===== config.mk =====
export PLATFORM = ihp-sg13g2
export DESIGN_NAME = spm_seq_flat
export DESIGN_NICKNAME = d
export VERILOG_FILES = /design/src/rtl/spm_pkg.sv /design/src/rtl/spm_seq_if.sv /design/src/rtl/spm_csa_slice.sv /design/src/rtl/spm_seq.sv /design/src/flat_wrapper.sv
export SDC_FILE = /design/constraint.sdc
export NUM_CORES = 1
export LEC_CHECK = 0
export ABC_CLOCK_PERIOD_IN_PS = 2200
export BUFFER_PORTS_ARGS = -buffer_cell sg13g2_buf_2
export CORE_MARGIN = 20
export CORE_UTILIZATION = 55
export CTS_CLUSTER_DIAMETER = 60
export DETAILED_ROUTE_END_ITERATION = 8
export GPL_ROUTABILITY_DRIVEN = 0
export PLACE_DENSITY = 0.84
export SYNTH_ARGS = -nofsm -noshare
export SYNTH_HDL_FRONTEND = slang
export SYNTH_SLANG_ARGS = --single-unit

===== constraint.sdc =====
create_clock -name clk -period 2.2 [get_ports clk]
set_input_delay 0.22 -clock clk [delete_from_list [all_inputs] [get_ports clk]]
set_output_delay 0.22 -clock clk [all_outputs]
set_load 0.05 [all_outputs]

===== src/rtl/spm_pkg.sv =====
// Shared definitions for the serial-parallel multiplier.
//   state_t        : controller states (IDLE, RUN)
//   cnt_w()        : width of the bit counter for a given operand width
//   SPM_MAX_WIDTH  : largest supported operand width
package spm_pkg;

  localparam int SPM_MAX_WIDTH = 64;

  typedef enum logic {
    IDLE = 1'b0,
    RUN  = 1'b1
  } state_t;

  // The counter must hold 0 .. 2*width-1, with one spare bit.
  function automatic int cnt_w(input int width);
    return $clog2(2 * width) + 1;
  endfunction

endpackage


===== src/rtl/spm_seq_if.sv =====
// Handshake and result bundle for spm_seq.
//   start/mc/mp/tc_mode : request and operands (driven by the requester)
//   ready/busy          : controller status
//   p/p_valid           : serial product, LSB first
//   done/prod           : completion pulse and parallel product
// Modports: master = requester side, slave = multiplier side.
interface spm_seq_if #(
  parameter int WIDTH = 32
);

  logic               start;
  logic [WIDTH-1:0]   mc;
  logic [WIDTH-1:0]   mp;
  logic               tc_mode;
  logic               ready;
  logic               busy;
  logic               p;
  logic               p_valid;
  logic               done;
  logic [2*WIDTH-1:0] prod;

  modport master (
    output start, mc, mp, tc_mode,
    input  ready, busy, p, p_valid, done, prod
  );

  modport slave (
    input  start, mc, mp, tc_mode,
    output ready, busy, p, p_valid, done, prod
  );

endinterface


===== src/rtl/spm_csa_slice.sv =====
// One-bit carry-save cell of the serial-parallel multiplier.
//   clk, rst (sync, active-low), clr (sync clear of both registers)
//   a       : multiplicand bit
//   b       : current serial multiplier bit
//   sin     : sum register of the slice above
//   msb_sub : subtract the partial product instead of adding it
//   sum     : registered sum bit, handed to the slice below
//   carry   : registered carry (or borrow) fed back into this slice
module spm_csa_slice (
  input  logic clk,
  input  logic rst,
  input  logic clr,
  input  logic a,
  input  logic b,
  input  logic sin,
  input  logic msb_sub,
  output logic sum,
  output logic carry
);

  logic pp;

  assign pp = a & b;

  // Add form:      sum + 2*carry = sin + pp + carry
  // Subtract form: sum - 2*carry = sin - pp - carry  (carry holds a borrow)
  always_ff @(posedge clk) begin
    if (!rst || clr) begin
      sum   <= 1'b0;
      carry <= 1'b0;
    end else begin
      sum <= pp ^ sin ^ carry;
      if (msb_sub) carry <= (pp & carry) | (~sin & (pp | carry));
      else         carry <= (pp & carry) | (sin & (pp | carry));
    end
  end

endmodule


===== src/rtl/spm_seq.sv =====
// Parametrised serial-parallel multiplier, unsigned or two's-complement.
//   clk, rst (sync, active-low)
//   bus : spm_seq_if slave port. Operands are taken on a start while ready,
//         the 2*WIDTH-bit product streams out on p/p_valid LSB first and is
//         also presented on prod together with a one-cycle done pulse.
module spm_seq
  import spm_pkg::*;
#(
  parameter int WIDTH = 32,
  parameter int CNT_W = cnt_w(WIDTH)
) (
  input  logic     clk,
  input  logic     rst,
  spm_seq_if.slave bus
);

  localparam logic [CNT_W-1:0] LAST = CNT_W'(2 * WIDTH - 1);

  generate
    if (WIDTH < 2 || WIDTH > SPM_MAX_WIDTH) begin : g_bad_width
      $error("spm_seq: WIDTH out of range");
    end
  endgenerate

  state_t           state;
  logic [CNT_W-1:0] cnt;
  logic [WIDTH-1:0] mc_l;
  logic [WIDTH-1:0] mp_l;
  logic             tc_l;
  logic [WIDTH-1:0] sum;
  logic [WIDTH-1:0] carry;
  logic [WIDTH:0]   sum_ext;
  logic             y;
  logic             clr;
  logic             bit0_next;

  // mp_l is shifted right every run cycle, so bit 0 is always the current
  // serial bit; the fill value supplies zero or sign extension once the
  // real multiplier bits are used up.
  assign y       = mp_l[0];
  assign clr     = (state != RUN);
  assign sum_ext = {1'b0, sum};

  // Same equation slice 0 registers; lets prod complete on the edge that
  // produces the last serial bit instead of one cycle later.
  assign bit0_next = (mc_l[0] & y) ^ sum[1] ^ carry[0];

  assign bus.p = sum[0];

  for (genvar i = 0; i < WIDTH; i++) begin : g_slice
    spm_csa_slice u_slice (
      .clk     (clk),
      .rst     (rst),
      .clr     (clr),
      .a       (mc_l[i]),
      .b       (y),
      .sin     (sum_ext[i+1]),
      .msb_sub (tc_l & (i == WIDTH - 1)),
      .sum     (sum[i]),
      .carry   (carry[i])
    );
  end

  always_ff @(posedge clk) begin
    if (!rst) begin
      state       <= IDLE;
      cnt         <= '0;
      mc_l        <= '0;
      mp_l        <= '0;
      tc_l        <= 1'b0;
      bus.prod    <= '0;
      bus.ready   <= 1'b1;
      bus.busy    <= 1'b0;
      bus.p_valid <= 1'b0;
      bus.done    <= 1'b0;
    end else begin
      case (state)
        IDLE: begin
          bus.p_valid <= 1'b0;
          bus.done    <= 1'b0;
          if (bus.start) begin
            mc_l      <= bus.mc;
            mp_l      <= bus.mp;
            tc_l      <= bus.tc_mode;
            cnt       <= '0;
            bus.prod  <= '0;
            bus.ready <= 1'b0;
            bus.busy  <= 1'b1;
            state     <= RUN;
          end else begin
            bus.ready <= 1'b1;
            bus.busy  <= 1'b0;
          end
        end
        RUN: begin
          mp_l        <= {tc_l & mp_l[WIDTH-1], mp_l[WIDTH-1:1]};
          cnt         <= cnt + CNT_W'(1);
          bus.prod    <= {bit0_next, bus.prod[2*WIDTH-1:1]};
          bus.p_valid <= 1'b1;
          // Leaving RUN here makes the done cycle an IDLE cycle, so a new
          // start is accepted straight away.
          if (cnt == LAST) begin
            bus.ready <= 1'b1;
            bus.busy  <= 1'b0;
            bus.done  <= 1'b1;
            state     <= IDLE;
          end
        end
        default: state <= IDLE;
      endcase
    end
  end

endmodule


===== src/flat_wrapper.sv =====
// flat-port wrapper written by rule: the top's interface ports become plain ports
module spm_seq_flat import spm_pkg::*;
#(
  parameter int WIDTH = 32,
  parameter int CNT_W = cnt_w(WIDTH)
)
  (clk, rst, bus_start, bus_mc, bus_mp, bus_tc_mode, bus_ready, bus_busy, bus_p, bus_p_valid, bus_done, bus_prod);
  spm_seq_if #(.WIDTH(WIDTH)) bus_i ();
  input  logic clk;
  input  logic rst;
  input wire logic [$bits(bus_i.start)-1:0] bus_start;
  input wire logic [$bits(bus_i.mc)-1:0] bus_mc;
  input wire logic [$bits(bus_i.mp)-1:0] bus_mp;
  input wire logic [$bits(bus_i.tc_mode)-1:0] bus_tc_mode;
  output wire logic [$bits(bus_i.ready)-1:0] bus_ready;
  output wire logic [$bits(bus_i.busy)-1:0] bus_busy;
  output wire logic [$bits(bus_i.p)-1:0] bus_p;
  output wire logic [$bits(bus_i.p_valid)-1:0] bus_p_valid;
  output wire logic [$bits(bus_i.done)-1:0] bus_done;
  output wire logic [$bits(bus_i.prod)-1:0] bus_prod;
  assign bus_i.start = bus_start;
  assign bus_i.mc = bus_mc;
  assign bus_i.mp = bus_mp;
  assign bus_i.tc_mode = bus_tc_mode;
  assign bus_ready = bus_i.ready;
  assign bus_busy = bus_i.busy;
  assign bus_p = bus_i.p;
  assign bus_p_valid = bus_i.p_valid;
  assign bus_done = bus_i.done;
  assign bus_prod = bus_i.prod;
  spm_seq #(.WIDTH(WIDTH), .CNT_W(CNT_W)) u_core (.clk(clk), .rst(rst), .bus(bus_i));
endmodule

Word-level counts from Yosys, hierarchy flattened --
Index checks and enable logic that the tools add are counted.
Word-level totals: register bits after elaboration 205, bits of input ports 68, output and inout bits 69
Operators by class: reduce and logical (&&, ||, !) cells 3, bitwise gates (word level) 224, add/sub/neg operators 1, eq/ne operators 3, muxes and demuxes 17
Operator list (number):
- 64-bit case mux with 2 select lines | 1
- 1-bit AND | 96
- 64-bit two-way mux | 1
- 1-bit bitwise OR | 64
- 32-bit case mux with 2 select lines | 1
- 1-bit bitwise XOR | 63
- 32-bit two-way mux | 1
- 7-bit case mux with 2 select lines | 1
- 1-bit case mux with 2 select lines | 5
- 7-bit by 1-bit adder with 7-bit output, second input constant | 1
- 7-bit by 6-bit == test with 1-bit output, second input constant | 1
- 7-bit two-way mux | 1
- 1-bit two-way mux | 6
- 2-bit inequality test, second input constant | 2
- 2-bit AND reduction | 1
- 1-bit zero test | 1
- 1-bit logical OR | 1
- 1-bit NOT | 1

Logic depth before layout (Yosys ltp) --
Gate-level depths: netlist (run 1).
word-level depth 4, mapped depth 6, mapped depth without buffers 4

Cells and area by module --
Synthesis (run 1) repeated with hierarchy kept, for this count alone.
Unflattened totals: cells, all modules 1018, area total of the unflattened synthesis 18681.7 um^2
By module, submodules not included:
- spm_seq | times used 1, cells an instance 634, area an instance 12063.9 um^2
- spm_csa_slice | times used 32, cells an instance 12, area an instance 206.8 um^2

Worst setup path before layout (run 1) --
OpenSTA, ideal clock, no wires.
kind input to register, start point input bus_start, end point register u_core.mc_l[22], data arrival time 753 ps, cell stages on the path 6, library setup time 117 ps, slack 1330 ps, required time 2083 ps, cells stage by stage buf_4 nand2b_2 buf_8 buf_8 mux2_1 and2_1
On the way: cells in the longest elaborated chain, start to end 1
Ends and longest elaborated chain:
- from (decl) | line flat_wrapper.sv:11 | input wire logic [$bits(bus_i.start)-1:0] bus_start;
- 2-bit AND reduction (no source line)
- to (signal assigned) | line spm_seq.sv:82 | mc_l <= bus.mc;
- to (decl) | line spm_seq.sv:27 | logic [WIDTH-1:0] mc_l;
No other way between the ends. A chain may end at the register's enable or synchronous reset.

Worst setup path in the final report (run 1) --
start point register u_core.state, end point register u_core.mp_l[10]
On the way: cells in the longest elaborated chain, start to end 2, elaborated cells on any way between the ends 3, classes of those cells eq/ne: 1; mux: 1; bitwise: 1
Ends and longest elaborated chain:
- from (decl) | line spm_seq.sv:25 | state_t state;
- from (signal assigned) | line spm_seq.sv:66 | state <= IDLE;
- from (signal assigned) | line spm_seq.sv:89 | state <= RUN;
- from (signal assigned) | line spm_seq.sv:106 | state <= IDLE;
- 1-bit NOT (no source line)
- 32-bit case mux with 2 select lines / 2-bit inequality test (equally long branches)
- to (signal assigned) | line spm_seq.sv:83 | mp_l <= bus.mp;
- to (signal assigned) | line spm_seq.sv:96 | mp_l <= {tc_l & mp_l[WIDTH-1], mp_l[WIDTH-1:1]};
- to (decl) | line spm_seq.sv:28 | logic [WIDTH-1:0] mp_l;
Parallel ways exist; a longest one is shown, timed or not.

==> results of run 1 <==
## final cells by class
cell class / instances / area share (%)
clock buffers: 33 / 6.34
clock inverters: 11 / 0.340
inverters: 69 / 1.71
multi-input cells: 674 / 30.3
flip-flops and latches: 205 / 45.9
tie cells: 205 / 6.79
repair buffers: 226 / 8.62
## power by group
group	internal [mW]	total [mW]	switching [mW]
clock	2.03	3.10	1.08
combinational	0.160	0.379	0.219
sequential	5.14	5.17	0.0309
total	7.33	8.66	1.33
## layout by cell type, fill, tap and decap left out, drive strengths merged
cell type / Yosys / final
a21o: 1 / 1
dfrbpq: 205 / 205
nor2: 210 / 210
nor3: 68 / 68
a22oi: 2 / 2
xnor2: 64 / 64
a21oi: 132 / 132
nand3: 3 / 3
inv: 69 / 80
or2: 1 / 1
and2: 74 / 74
xor2: 1 / 1
mux2: 65 / 65
nand2: 36 / 36
o21ai: 10 / 10
nand3b: 1 / 1
buf: 65 / 259
and3: 1 / 1
nand2b: 2 / 2
nand4: 3 / 3
tiehi: 1 / 205
## synth_stat cells, drive strengths merged
master and number:
a21o 1, a21oi 132, a22oi 2, and2 74
and3 1, buf 65, dfrbpq 205, inv 69
mux2 65, nand2 36, nand2b 2, nand3 3
nand3b 1, nand4 3, nor2 210, nor3 68
o21ai 10, or2 1, tiehi 1, xnor2 64
xor2 1
## layer usage
| metal | part of all wire, % | GRT usage (%) | vias to the layer above |
|---|---|---|---|
| Metal5 | 0.010 | 0 | - |
| Metal4 | 2.8 | 0.468 | 2 |
| Metal3 | 42 | 12.4 | 85 |
| Metal2 | 55 | 21.4 | 3058 |
| Metal1 | - | - | 4054 |
## through the flow
step | power [mW] | setup slack [ns] | util, %
after CTS | 8.69 | 0.688 | 70.4
after detailed placement | 5.58 | 0.698 | 65.7
final | 8.66 | 0.662 | 70.4
after floorplan | 5.48 | 1.33 | -
after global routing | 8.87 | 0.526 | 70.4
after global placement | 5.57 | 0.751 | 65.7
## worst register-to-register path, stage by stage, from the launching register on
cell and delay (ns):
dfrbpq_1 0.24, buf_1 0.18, buf_1 0.18, buf_1 0.15
buf_1 0.14, buf_1 0.16, buf_1 0.16, and2_1 0.11
a21oi_1 0.04, nor2_1 0.06
## worst max-delay path by stage
stage	end	start	slack, ns	depth (start not counted)
2_1_floorplan	u_core.mc_l[22]	bus_start	1.33	6
3_3_place_gp	u_core.bus.prod[3]	bus_start	0.75	9
3_5_place_dp	u_core.bus.prod[3]	bus_start	0.70	9
4_1_cts	u_core.mp_l[10]	u_core.state	0.69	9
5_1_grt	u_core.mp_l[10]	u_core.state	0.53	9
6_report	u_core.mp_l[10]	u_core.state	0.66	9
## cell families (layout without fill, tap and decap cells)
family / count (synthesis) / in the layout
AOI/OAI and AO/OA: 145 / 145
and+or+nand+nor: 399 / 399
muxes: 65 / 65
other: 1 / 205
buffers and inverters: 134 / 339
xor gates and xnor gates: 65 / 65
DFF: 205 / 205
## flip-flops by register name, summed over array words and instances (netlist names)
signal,flops
u_core.bus.busy,1
u_core.bus.done,1
u_core.bus.p_valid,1
u_core.bus.prod,64
u_core.bus.ready,1
u_core.cnt,7
u_core.g_slice.u_slice.carry,32
u_core.g_slice.u_slice.sum,32
u_core.mc_l,32
u_core.mp_l,32
u_core.state,1
u_core.tc_l,1
==> out/qor.csv, run 1 <==
stage,metric,value,unit
run_status,run_status,finished clean,
sta,finalWorstPathRequiredPeriod,1.54,ns
finish,multi_input_area,6640,µm²
clocking,clockBufferDepth,3,
placement,port-buffer-count,136,
worst_setup_path,worstSetupPathType,reg2reg,
finish,area.sequential,10000,µm²
finish,num-fill-cells,1433,
clocking,cts-resized-gates,0,
worst_setup_path,critical_path.n_buffers_inverters,6,
sta,grt_setup_unrepaired,no,
sta,fin_tns_setup,0,ns
worst_setup_path,timing.rr.end,u_core.mp_l[10],
global_route,grt_first_pass_wirelength,47.9,mm
clocking,cts_num_sinks,205,
detailed_routing,detail-route-antenna-nets,0,
clocking,worst_skew_pair.late_latency,0.30,ns
logic_synthesis,synthCells,1014,
worst_setup_path,r2r_setup_slack,0.66,ns
detailed_routing,dr.pass1.iters,4,
finish,finish.net_count,1482,
worst_hold_path,hp-class,in2reg,
clocking,cts.hold.buffers_added,0,
detailed_routing,drtIter0Drc,322,
logic_synthesis,ys_ff_latch,205,
run,maxCapViolations,0,
global_route,maximum_number_of_pins_on_one_net_before_global_route_repair,9,
sta,timing_worst_slew_pin_value,0.230,ns
finish,drive_gt1_share,12.5,%
logic_synthesis,synth_largest_area_cell,dfrbpq_1,
logic_synthesis,yosys_warnings,1,
detailed_routing,metal3RoutedLength,12.6,mm
global_route,first_global_vias,7515,
clocking,clk_pin_slew_worst_paths,0.03,ns
detailed_routing,remaining_drcs,0,
power_and_ir_drop,max_rail_drop_vdd,6460,µV
worst_setup_path,critPathArrivalTime,1.71,ns
global_route,grt_antenna_before_repair,0,
placement,placedCellCount,1379,
logic_synthesis,share_of_synthesized_area_occupied_by_flip_flops_and_latches,56.7,%
finish,n_antenna_cell,0,
global_route,groute.usage.overall,8.30,%
sta,maxSlewHeadroom,90.8,%
clocking,clock-root-buffer,buf_8,
detailed_routing,route.metal4.wl,833,µm
power_and_ir_drop,p_per_area,395,nW/µm²
worst_setup_path,worst_r2r_path_depth,9,
sta,finalCritPeriodShare,69.9,%
worst_setup_path,crit_family,buffers and inverters,
sta,timing.final.setup_violations,0,
worst_setup_path,crit_path_max_incr_delay,0.24,ns
worst_setup_path,reg2reg_from,u_core.state,
worst_hold_path,hold-path-cell-count,3,
sta,finalHoldViolations,0,
logic_synthesis,number_of_unique_standard_cell_types_used_by_synthesis,26,
sta,fanout_violations,0,
logic_synthesis,dominant_combinational_cell_family_by_area_after_synthesis,simple AND/OR/NAND/NOR gates,
detailed_routing,detailroute.via_count,7199,
worst_setup_path,crit_path_frequent_cell,buf_1,
die,rows,46,
logic_synthesis,synth_xor_xnor_area_share,5.33,%
die,initial_standard_cell_utilization_of_the_core,56.9,%
finish,area_delta_synth_final,23.7,%
clocking,clock_tree.htree_level_count,2,
logic_synthesis,synth.area.mux_share,6.66,%
finish,finalNonFillerCells,1423,
worst_setup_path,endpoint_kind,flip-flop,
worst_setup_path,path_cells,"buf_1, buf_1, buf_1, buf_1, buf_1, buf_1, and2_1, a21oi_1, nor2_1",
worst_setup_path,timing.critical_path.slowest_stage_cell,dfrbpq_1,
logic_synthesis,synth_simple_gate_area_share,18.1,%
die,die_y,219,µm
detailed_routing,post_drt_via_cell_ratio,5.06,
global_route,grt-ovfl-total,0,
placement,placement.cell_area,20400,µm²
sta,finalHoldWorstSlack,0.136,ns
die,io-pin-count,137,
sta,fin_worst_skew,0.00740,ns
finish,finalInstanceArea,21900,µm²
die,tapCellCount,0,
worst_hold_path,hold_start,bus_mp[31],
worst_hold_path,min_delay_worst_endpoint,u_core.mp_l[31],
die,floorplan.die_area,48200,µm²
worst_setup_path,setup.worst_path.start_class,flip-flop,
clocking,cts_tree,built,
die,core_area,31100,µm²
worst_setup_path,cp_data_required_time,2.37,ns
logic_synthesis,syn-cell-area,17700,µm²
logic_synthesis,synth_compound_gate_area_share,7.47,%
worst_setup_path,worst-path-max-fanout,8,
detailed_routing,wirelength_metal2,16.7,mm
logic_synthesis,syn-mean-instance-area,17.5,µm²
sta,clock.fmax,650,MHz
logic_synthesis,post_synth_main_area_contributors,"dfrbpq_1 57%, nor2_1 8.6%, a21oi_1 6.8%",
sta,timing.final.max_slew_violations,0,
clocking,cts_inserted_buffers,33,
logic_synthesis,synth_top_area_share,56.7,%
detailed_routing,wl,30.1,mm
power_and_ir_drop,leakagePower,703,nW
detailed_routing,wl_per_cell,21.1,µm
placement,post-dp-hpwl,23.5,mm
clocking,postCtsSetupRepairBufs,0,
die,fp.dieW,219,µm
Power figures use the tool's default switching activity.
==> inputs of run 2 (changes only) <==
ABC_AREA = 1   (was not set)
ABC_CLOCK_PERIOD_IN_PS = 1410   (was 2200)
CORE_UTILIZATION = 51   (was 55)
PLACE_DENSITY = 0.82   (was 0.84)
clock period = 1.41 ns   (was 2.2 ns; I/O delays follow)
==> out/qor.csv, run 2 <==
stage,metric,value,unit
finish,n_antenna_cell,0,
worst_setup_path,timing.critical_path.slowest_stage_cell,dfrbpq_1,
finish,drive_gt1_share,14.3,%
logic_synthesis,synth_compound_gate_area_share,15.8,%
finish,area_delta_synth_final,25.3,%
detailed_routing,wl_per_cell,22.2,µm
power_and_ir_drop,intPower,11.4,mW
power_and_ir_drop,sw_frac_of_total,15.6,%
power_and_ir_drop,design_power_total,13.5,mW
worst_setup_path,worst-path-max-fanout,8,
sta,finalWorstPathRequiredPeriod,1.20,ns
logic_synthesis,synth_top_area_share,60.4,%
placement,placedCellCount,1279,
logic_synthesis,number_of_unique_standard_cell_types_used_by_synthesis,26,
detailed_routing,dr.pass1.iters,5,
die,initial_standard_cell_utilization_of_the_core,52.0,%
logic_synthesis,synth_largest_area_cell,dfrbpq_1,
logic_synthesis,post_synth_main_area_contributors,"dfrbpq_1 60%, a22oi_1 5.0%, nor2_1 4.9%",
detailed_routing,detail-route-antenna-nets,0,
detailed_routing,remaining_drcs,0,
worst_hold_path,hp-class,in2reg,
clocking,clk_pin_slew_worst_paths,0.03,ns
detailed_routing,detailroute.via_count,7114,
logic_synthesis,synth_simple_gate_area_share,13.2,%
power_and_ir_drop,leakagePower,828,nW
worst_setup_path,endpoint_kind,flip-flop,
finish,largest_register_ffs,64,
die,tapCellCount,0,
detailed_routing,wirelength_metal2,16.8,mm
power_and_ir_drop,switching_power_summed_over_all_nets,2.12,mW
detailed_routing,metal3RoutedLength,12.3,mm
sta,timing.final.max_slew_violations,0,
logic_synthesis,yosys_warnings,1,
logic_synthesis,ys_ff_latch,205,
power_and_ir_drop,share_comb_of_total_power,4.4,%
finish,finish.net_count,1394,
sta,finalHoldWorstSlack,0.0170,ns
clocking,clockBufferDepth,3,
clocking,cts_num_sinks,205,
sta,finalCritPeriodShare,85.3,%
finish,max_flop_register,u_core.bus.prod,
die,floorplan.die_area,48600,µm²
logic_synthesis,synthTopCellsByCount,"205 x dfrbpq_1, 113 x nor2_1, 90 x nand2_1",
finish,num-fill-cells,1510,
global_route,maximum_number_of_pins_on_one_net_before_global_route_repair,9,
worst_setup_path,timing.rr.end,u_core.g_slice[11].u_slice.sum,
worst_setup_path,worst_r2r_path_depth,6,
worst_setup_path,path_cells,"buf_1, buf_1, a21o_1, nand2_1, xnor2_1, nor2_1",
sta,maxSlewHeadroom,85.8,%
run_status,run_status,finished clean,
sta,timing_worst_slew_pin_value,0.356,ns
power_and_ir_drop,p_per_area,650,nW/µm²
logic_synthesis,share_of_synthesized_area_occupied_by_flip_flops_and_latches,60.4,%
logic_synthesis,dominant_combinational_cell_family_by_area_after_synthesis,compound AO/OA/AOI/OAI gates,
worst_setup_path,worst_setup_path_endpoint,u_core.g_slice[11].u_slice.sum,
clocking,clock_tree.htree_level_count,2,
placement,post-dp-hpwl,23.2,mm
detailed_routing,post_drt_via_cell_ratio,5.34,
global_route,grt_first_pass_wirelength,46.5,mm
worst_setup_path,cp_data_required_time,1.57,ns
worst_setup_path,crit_path_max_incr_delay,0.25,ns
worst_setup_path,beginning_of_the_critical_path,u_core.mp_l[0],
finish,layout_common_cells,"205 x dfrbpq_1, 205 x tiehi, 144 x buf_2, 113 x nor2_1, 90 x nand2_1",
die,rows,47,
finish,multi_input_area,5210,µm²
logic_synthesis,synth.area.mux_share,0,%
worst_setup_path,critPathArrivalTime,1.37,ns
die,io-pin-count,137,
sta,timing.final.setup_violations,0,
die,fp.dieW,221,µm
die,die_y,221,µm
power_and_ir_drop,clock_power_share,35.5,%
worst_setup_path,setup.worst_path.start_class,flip-flop,
sta,finalHoldViolations,0,
logic_synthesis,synth_xor_xnor_area_share,2.36,%
worst_setup_path,crit_path_frequent_cell,buf_1,
global_route,grt-ovfl-total,0,
clocking,cts_tree,built,
detailed_routing,wl,29.7,mm
global_route,groute.usage.overall,8.02,%
die,core_area,32000,µm²
placement,port-buffer-count,136,
clocking,cts_inserted_buffers,32,
power_and_ir_drop,max_rail_drop_vdd,15900,µV
detailed_routing,drtIter0Drc,297,
sta,fin_worst_skew,0.00499,ns
sta,fin_tns_setup,0,ns
global_route,first_global_vias,7243,
clocking,worst_skew_pair.late_latency,0.30,ns
run,maxCapViolations,0,
sta,grt_setup_unrepaired,no,
sta,fanout_violations,0,
logic_synthesis,synthCells,905,
worst_setup_path,worstSetupPathType,reg2reg,
logic_synthesis,syn-mean-instance-area,18.4,µm²
finish,area.sequential,10000,µm²
detailed_routing,route.metal4.wl,617,µm
sta,clock.fmax,832,MHz
logic_synthesis,synthMostInstantiatedCell,dfrbpq_1,
worst_setup_path,reg2reg_from,u_core.mp_l[0],
global_route,grt_antenna_before_repair,0,
worst_setup_path,r2r_setup_slack,0.21,ns
clocking,postCtsSetupRepairBufs,0,
finish,finalNonFillerCells,1333,
clocking,clock-root-buffer,buf_8,
logic_synthesis,dominantRegCellSynth,dfrbpq_1,
power_and_ir_drop,p_seq_share,60.0,%
logic_synthesis,syn-cell-area,16600,µm²
==> run 2: changes by cell type in the layout (fill, tap and decap cells not counted), sizes merged, moves of 54 or more <==
cell	before	now
nor2	210	116
a22oi	2	76
nand2	36	92
nor3	68	6
and2	74	20
mux2	65	0
==> run 2: worst max-delay path: cells and delay by family (launching register included) <==
family / cells / cell delay [ns]
compound gates: 1 / 0.14
xor+xnor: 1 / 0.14
buf+inv: 2 / 0.37
flops: 1 / 0.25
simple gates: 2 / 0.16
==> run 2: power by group through the flow <==
stage          logic, mW  clock network [mW]  registers, mW
2_1_floorplan      0.446                   0           8.17
3_3_place_gp       0.546                   0           8.18
3_5_place_dp       0.561                   0           8.19
4_1_cts            0.587                4.86           8.12
5_1_grt            0.675                5.05           8.13
6_report           0.602                4.81           8.12
==> run 2: cell families after synthesis <==
group	Yosys count
other	1
AND/OR/NAND/NOR	281
XOR/XNOR	27
flip-flops	205
buffers and inverters	142
AO/OA/AOI/OAI	249
==> run 2: repair_timing <==
item | in CTS | in global routing
resized for setup | 0 | 0
hold buffers | 12 | 1
endpoints found under the hold margin | 12 | 1
==> run 2: worst min-delay path by stage <==
stage	slack (ns)	start	cells past startpoint	end
2_1_floorplan	0.24	bus_mc[0]	2	u_core.mc_l[0]
3_3_place_gp	0.28	u_core.g_slice[22].u_slice.sum	2	u_core.g_slice[21].u_slice.carry
3_5_place_dp	0.29	u_core.g_slice[11].u_slice.sum	2	u_core.g_slice[10].u_slice.sum
4_1_cts	0.002	bus_mc[20]	3	u_core.mc_l[20]
5_1_grt	0.001	bus_mc[22]	3	u_core.mc_l[22]
6_report	0.02	bus_mc[22]	3	u_core.mc_l[22]
==> run 2: layer usage <==
| metal | vias to the layer above | global-route usage, % | part of all wire [%] |
|---|---|---|---|
| Metal2 | 3100 | 21.1 | 57 |
| Metal5 | - | 0 | 0 |
| Metal3 | 140 | 11.9 | 41 |
| Metal4 | 0 | 0.164 | 2.1 |
| Metal1 | 3874 | - | - |
==> run 2: stage by stage <==
step | util, % | area [µm²] | setup WS [ns]
6_report | 65.1 | 20800 | 0.208
3_5_place_dp | 60.0 | 19200 | 0.225
2_1_floorplan | - | 18100 | 0.600
5_1_grt | 65.1 | 20800 | 0.0820
3_3_place_gp | 60.0 | 19200 | 0.266
4_1_cts | 65.1 | 20800 | 0.196
==> run 2: area by class of cell <==
cell class | instances | share of cell area, %
Clock buffer | 33 | 6.66
Sequential cell | 205 | 48.2
Clock inverter | 8 | 0.235
Timing Repair Buffer | 248 | 10.7
Inverter | 77 | 2.07
Tie cell | 205 | 7.14
Multi-Input combinational cell | 557 | 25.0
==> inputs of run 3 (changes only) <==
BUFFER_PORTS_ARGS = -buffer_cell sg13g2_buf_4   (was -buffer_cell sg13g2_buf_2)
==> out/qor.csv, run 3 (same netlist as run 2, synthesis figures left out) <==
stage,metric,value,unit
sta,fin_worst_skew,0.00563,ns
finish,drive_gt1_share,13.8,%
detailed_routing,detail-route-antenna-nets,0,
sta,maxSlewHeadroom,89.3,%
die,tapCellCount,0,
detailed_routing,dr.pass1.iters,4,
detailed_routing,wl,30.5,mm
die,io-pin-count,137,
sta,fin_tns_setup,0,ns
sta,fanout_violations,0,
worst_hold_path,hp-class,in2reg,
detailed_routing,wl_per_cell,22.8,µm
finish,finalNonFillerCells,1335,
power_and_ir_drop,p_per_area,629,nW/µm²
power_and_ir_drop,design_power_total,13.6,mW
placement,port-buffer-count,136,
sta,timing.final.max_slew_violations,0,
worst_setup_path,path_cells,"buf_2, buf_1, buf_1, buf_2, buf_1, a22oi_1, nor2_1",
worst_setup_path,timing.critical_path.slowest_stage_cell,dfrbpq_1,
worst_setup_path,worst-path-max-fanout,7,
detailed_routing,post_drt_via_cell_ratio,5.33,
die,floorplan.die_area,48600,µm²
clocking,clockBufferDepth,3,
finish,layout_common_cells,"205 x dfrbpq_1, 205 x tiehi, 136 x buf_4, 113 x nor2_1, 98 x buf_1",
clocking,cts_inserted_buffers,31,
finish,finish.net_count,1401,
global_route,maximum_number_of_pins_on_one_net_before_global_route_repair,9,
sta,timing_worst_slew_pin_value,0.269,ns
clocking,postCtsSetupRepairBufs,0,
placement,post-dp-hpwl,23.6,mm
finish,n_antenna_cell,0,
detailed_routing,drtIter0Drc,380,
worst_setup_path,crit_path_max_incr_delay,0.22,ns
clocking,clk_pin_slew_worst_paths,0.03,ns
run_status,run_status,finished clean,
power_and_ir_drop,leakagePower,804,nW
sta,clock.fmax,811,MHz
worst_setup_path,crit_path_frequent_cell,buf_1,
run,maxCapViolations,0,
global_route,grt_first_pass_wirelength,48.1,mm
die,die_y,221,µm
sta,finalHoldViolations,0,
detailed_routing,remaining_drcs,0,
sta,finalCritPeriodShare,87.5,%
power_and_ir_drop,clock_power_share,35.3,%
worst_setup_path,cp_data_required_time,1.58,ns
finish,area_delta_synth_final,29.8,%
power_and_ir_drop,max_rail_drop_vdd,20500,µV
global_route,grt_antenna_before_repair,0,
clocking,cts_tree,built,
die,initial_standard_cell_utilization_of_the_core,52.0,%
power_and_ir_drop,sw_frac_of_total,15.6,%
power_and_ir_drop,switching_power_summed_over_all_nets,2.12,mW
worst_setup_path,setup.worst_path.start_class,flip-flop,
worst_setup_path,worstSetupPathType,reg2reg,
finish,max_flop_register,u_core.bus.prod,
global_route,first_global_vias,7366,
clocking,clock-root-buffer,buf_8,
sta,finalWorstPathRequiredPeriod,1.23,ns
finish,largest_register_ffs,64,
die,rows,47,
detailed_routing,detailroute.via_count,7121,
placement,dpl_worst_slack,0.216,ns
sta,grt_setup_unrepaired,no,
clocking,cts_num_sinks,205,
clocking,clock_tree.htree_level_count,2,
sta,timing.final.setup_violations,0,
die,fp.dieW,221,µm
worst_setup_path,endpoint_kind,flip-flop,
power_and_ir_drop,intPower,11.4,mW
power_and_ir_drop,p_seq_share,59.9,%
global_route,grt-ovfl-total,0,
clocking,worst_skew_pair.late_latency,0.30,ns
power_and_ir_drop,share_comb_of_total_power,4.8,%
global_route,groute.usage.overall,8.29,%
worst_setup_path,critPathArrivalTime,1.41,ns
sta,setup_slack,0.176,ns
placement,placedCellCount,1284,
die,core_area,32000,µm²
==> run 3: worst paths after layout <==
kind                             startpoint                               end  slack (ns)  cells after the start
max                            u_core.state               u_core.bus.prod[41]        0.18                      7
min                                     rst                   u_core.mc_l[31]        0.02                      3
max reg2reg                    u_core.state               u_core.bus.prod[41]        0.18                      7
min reg2reg  u_core.g_slice[30].u_slice.sum  u_core.g_slice[29].u_slice.carry        0.30                      2
==> run 3: routing by layer <==
metal,up-vias,wire length [µm],global-route usage (%)
Metal1,3877,-,-
Metal2,3131,17200,22.0
Metal3,113,12500,12.2
Metal4,0,718,0.0913
Metal5,-,0,0
==> run 3: timing repair <==
item	4_1_cts	5_1_grt
hold endpoints to repair	14	2
hold buffers	14	2
gates resized for setup	0	0
==> run 3: per-stage QoR <==
stage	util (%)	hold slack, ns	instance area [µm²]
finish	67.5	0.0171	21600
CTS	67.4	0.0000397	21500
detailed placement	62.3	0.290	19900
global placement	62.3	0.283	19900
floorplan	-	0.240	18100
global route	67.5	0.00423	21600
==> run 3: final cells by class <==
cell class | count | area, µm²
Inverter | 77 | 432
Timing Repair Buffer | 256 | 3000
Tie cell | 205 | 1490
Clock buffer | 33 | 1390
Multi-Input combinational cell | 557 | 5210
Fill cell | 1459 | 10400
Sequential cell | 205 | 10000
Clock inverter | 2 | 12.7
==> run 3: critical path, delay by kind of cell, from the launching register on <==
kind                   cells  cell delay, ns
buffers and inverters      5            0.71
flip-flops                 1            0.22
AO/OA/AOI/OAI              1            0.11
AND/OR/NAND/NOR            1            0.07
==> run 3: power groups by stage <==
| stage | Clock, mW | Sequential (mW) | Combinational (mW) |
|---|---|---|---|
| floorplan | 0 | 8.17 | 0.446 |
| global placement | 0 | 8.18 | 0.584 |
| detailed placement | 0 | 8.19 | 0.600 |
| CTS | 4.84 | 8.12 | 0.630 |
| global route | 5.04 | 8.13 | 0.724 |
| finish | 4.79 | 8.12 | 0.647 |
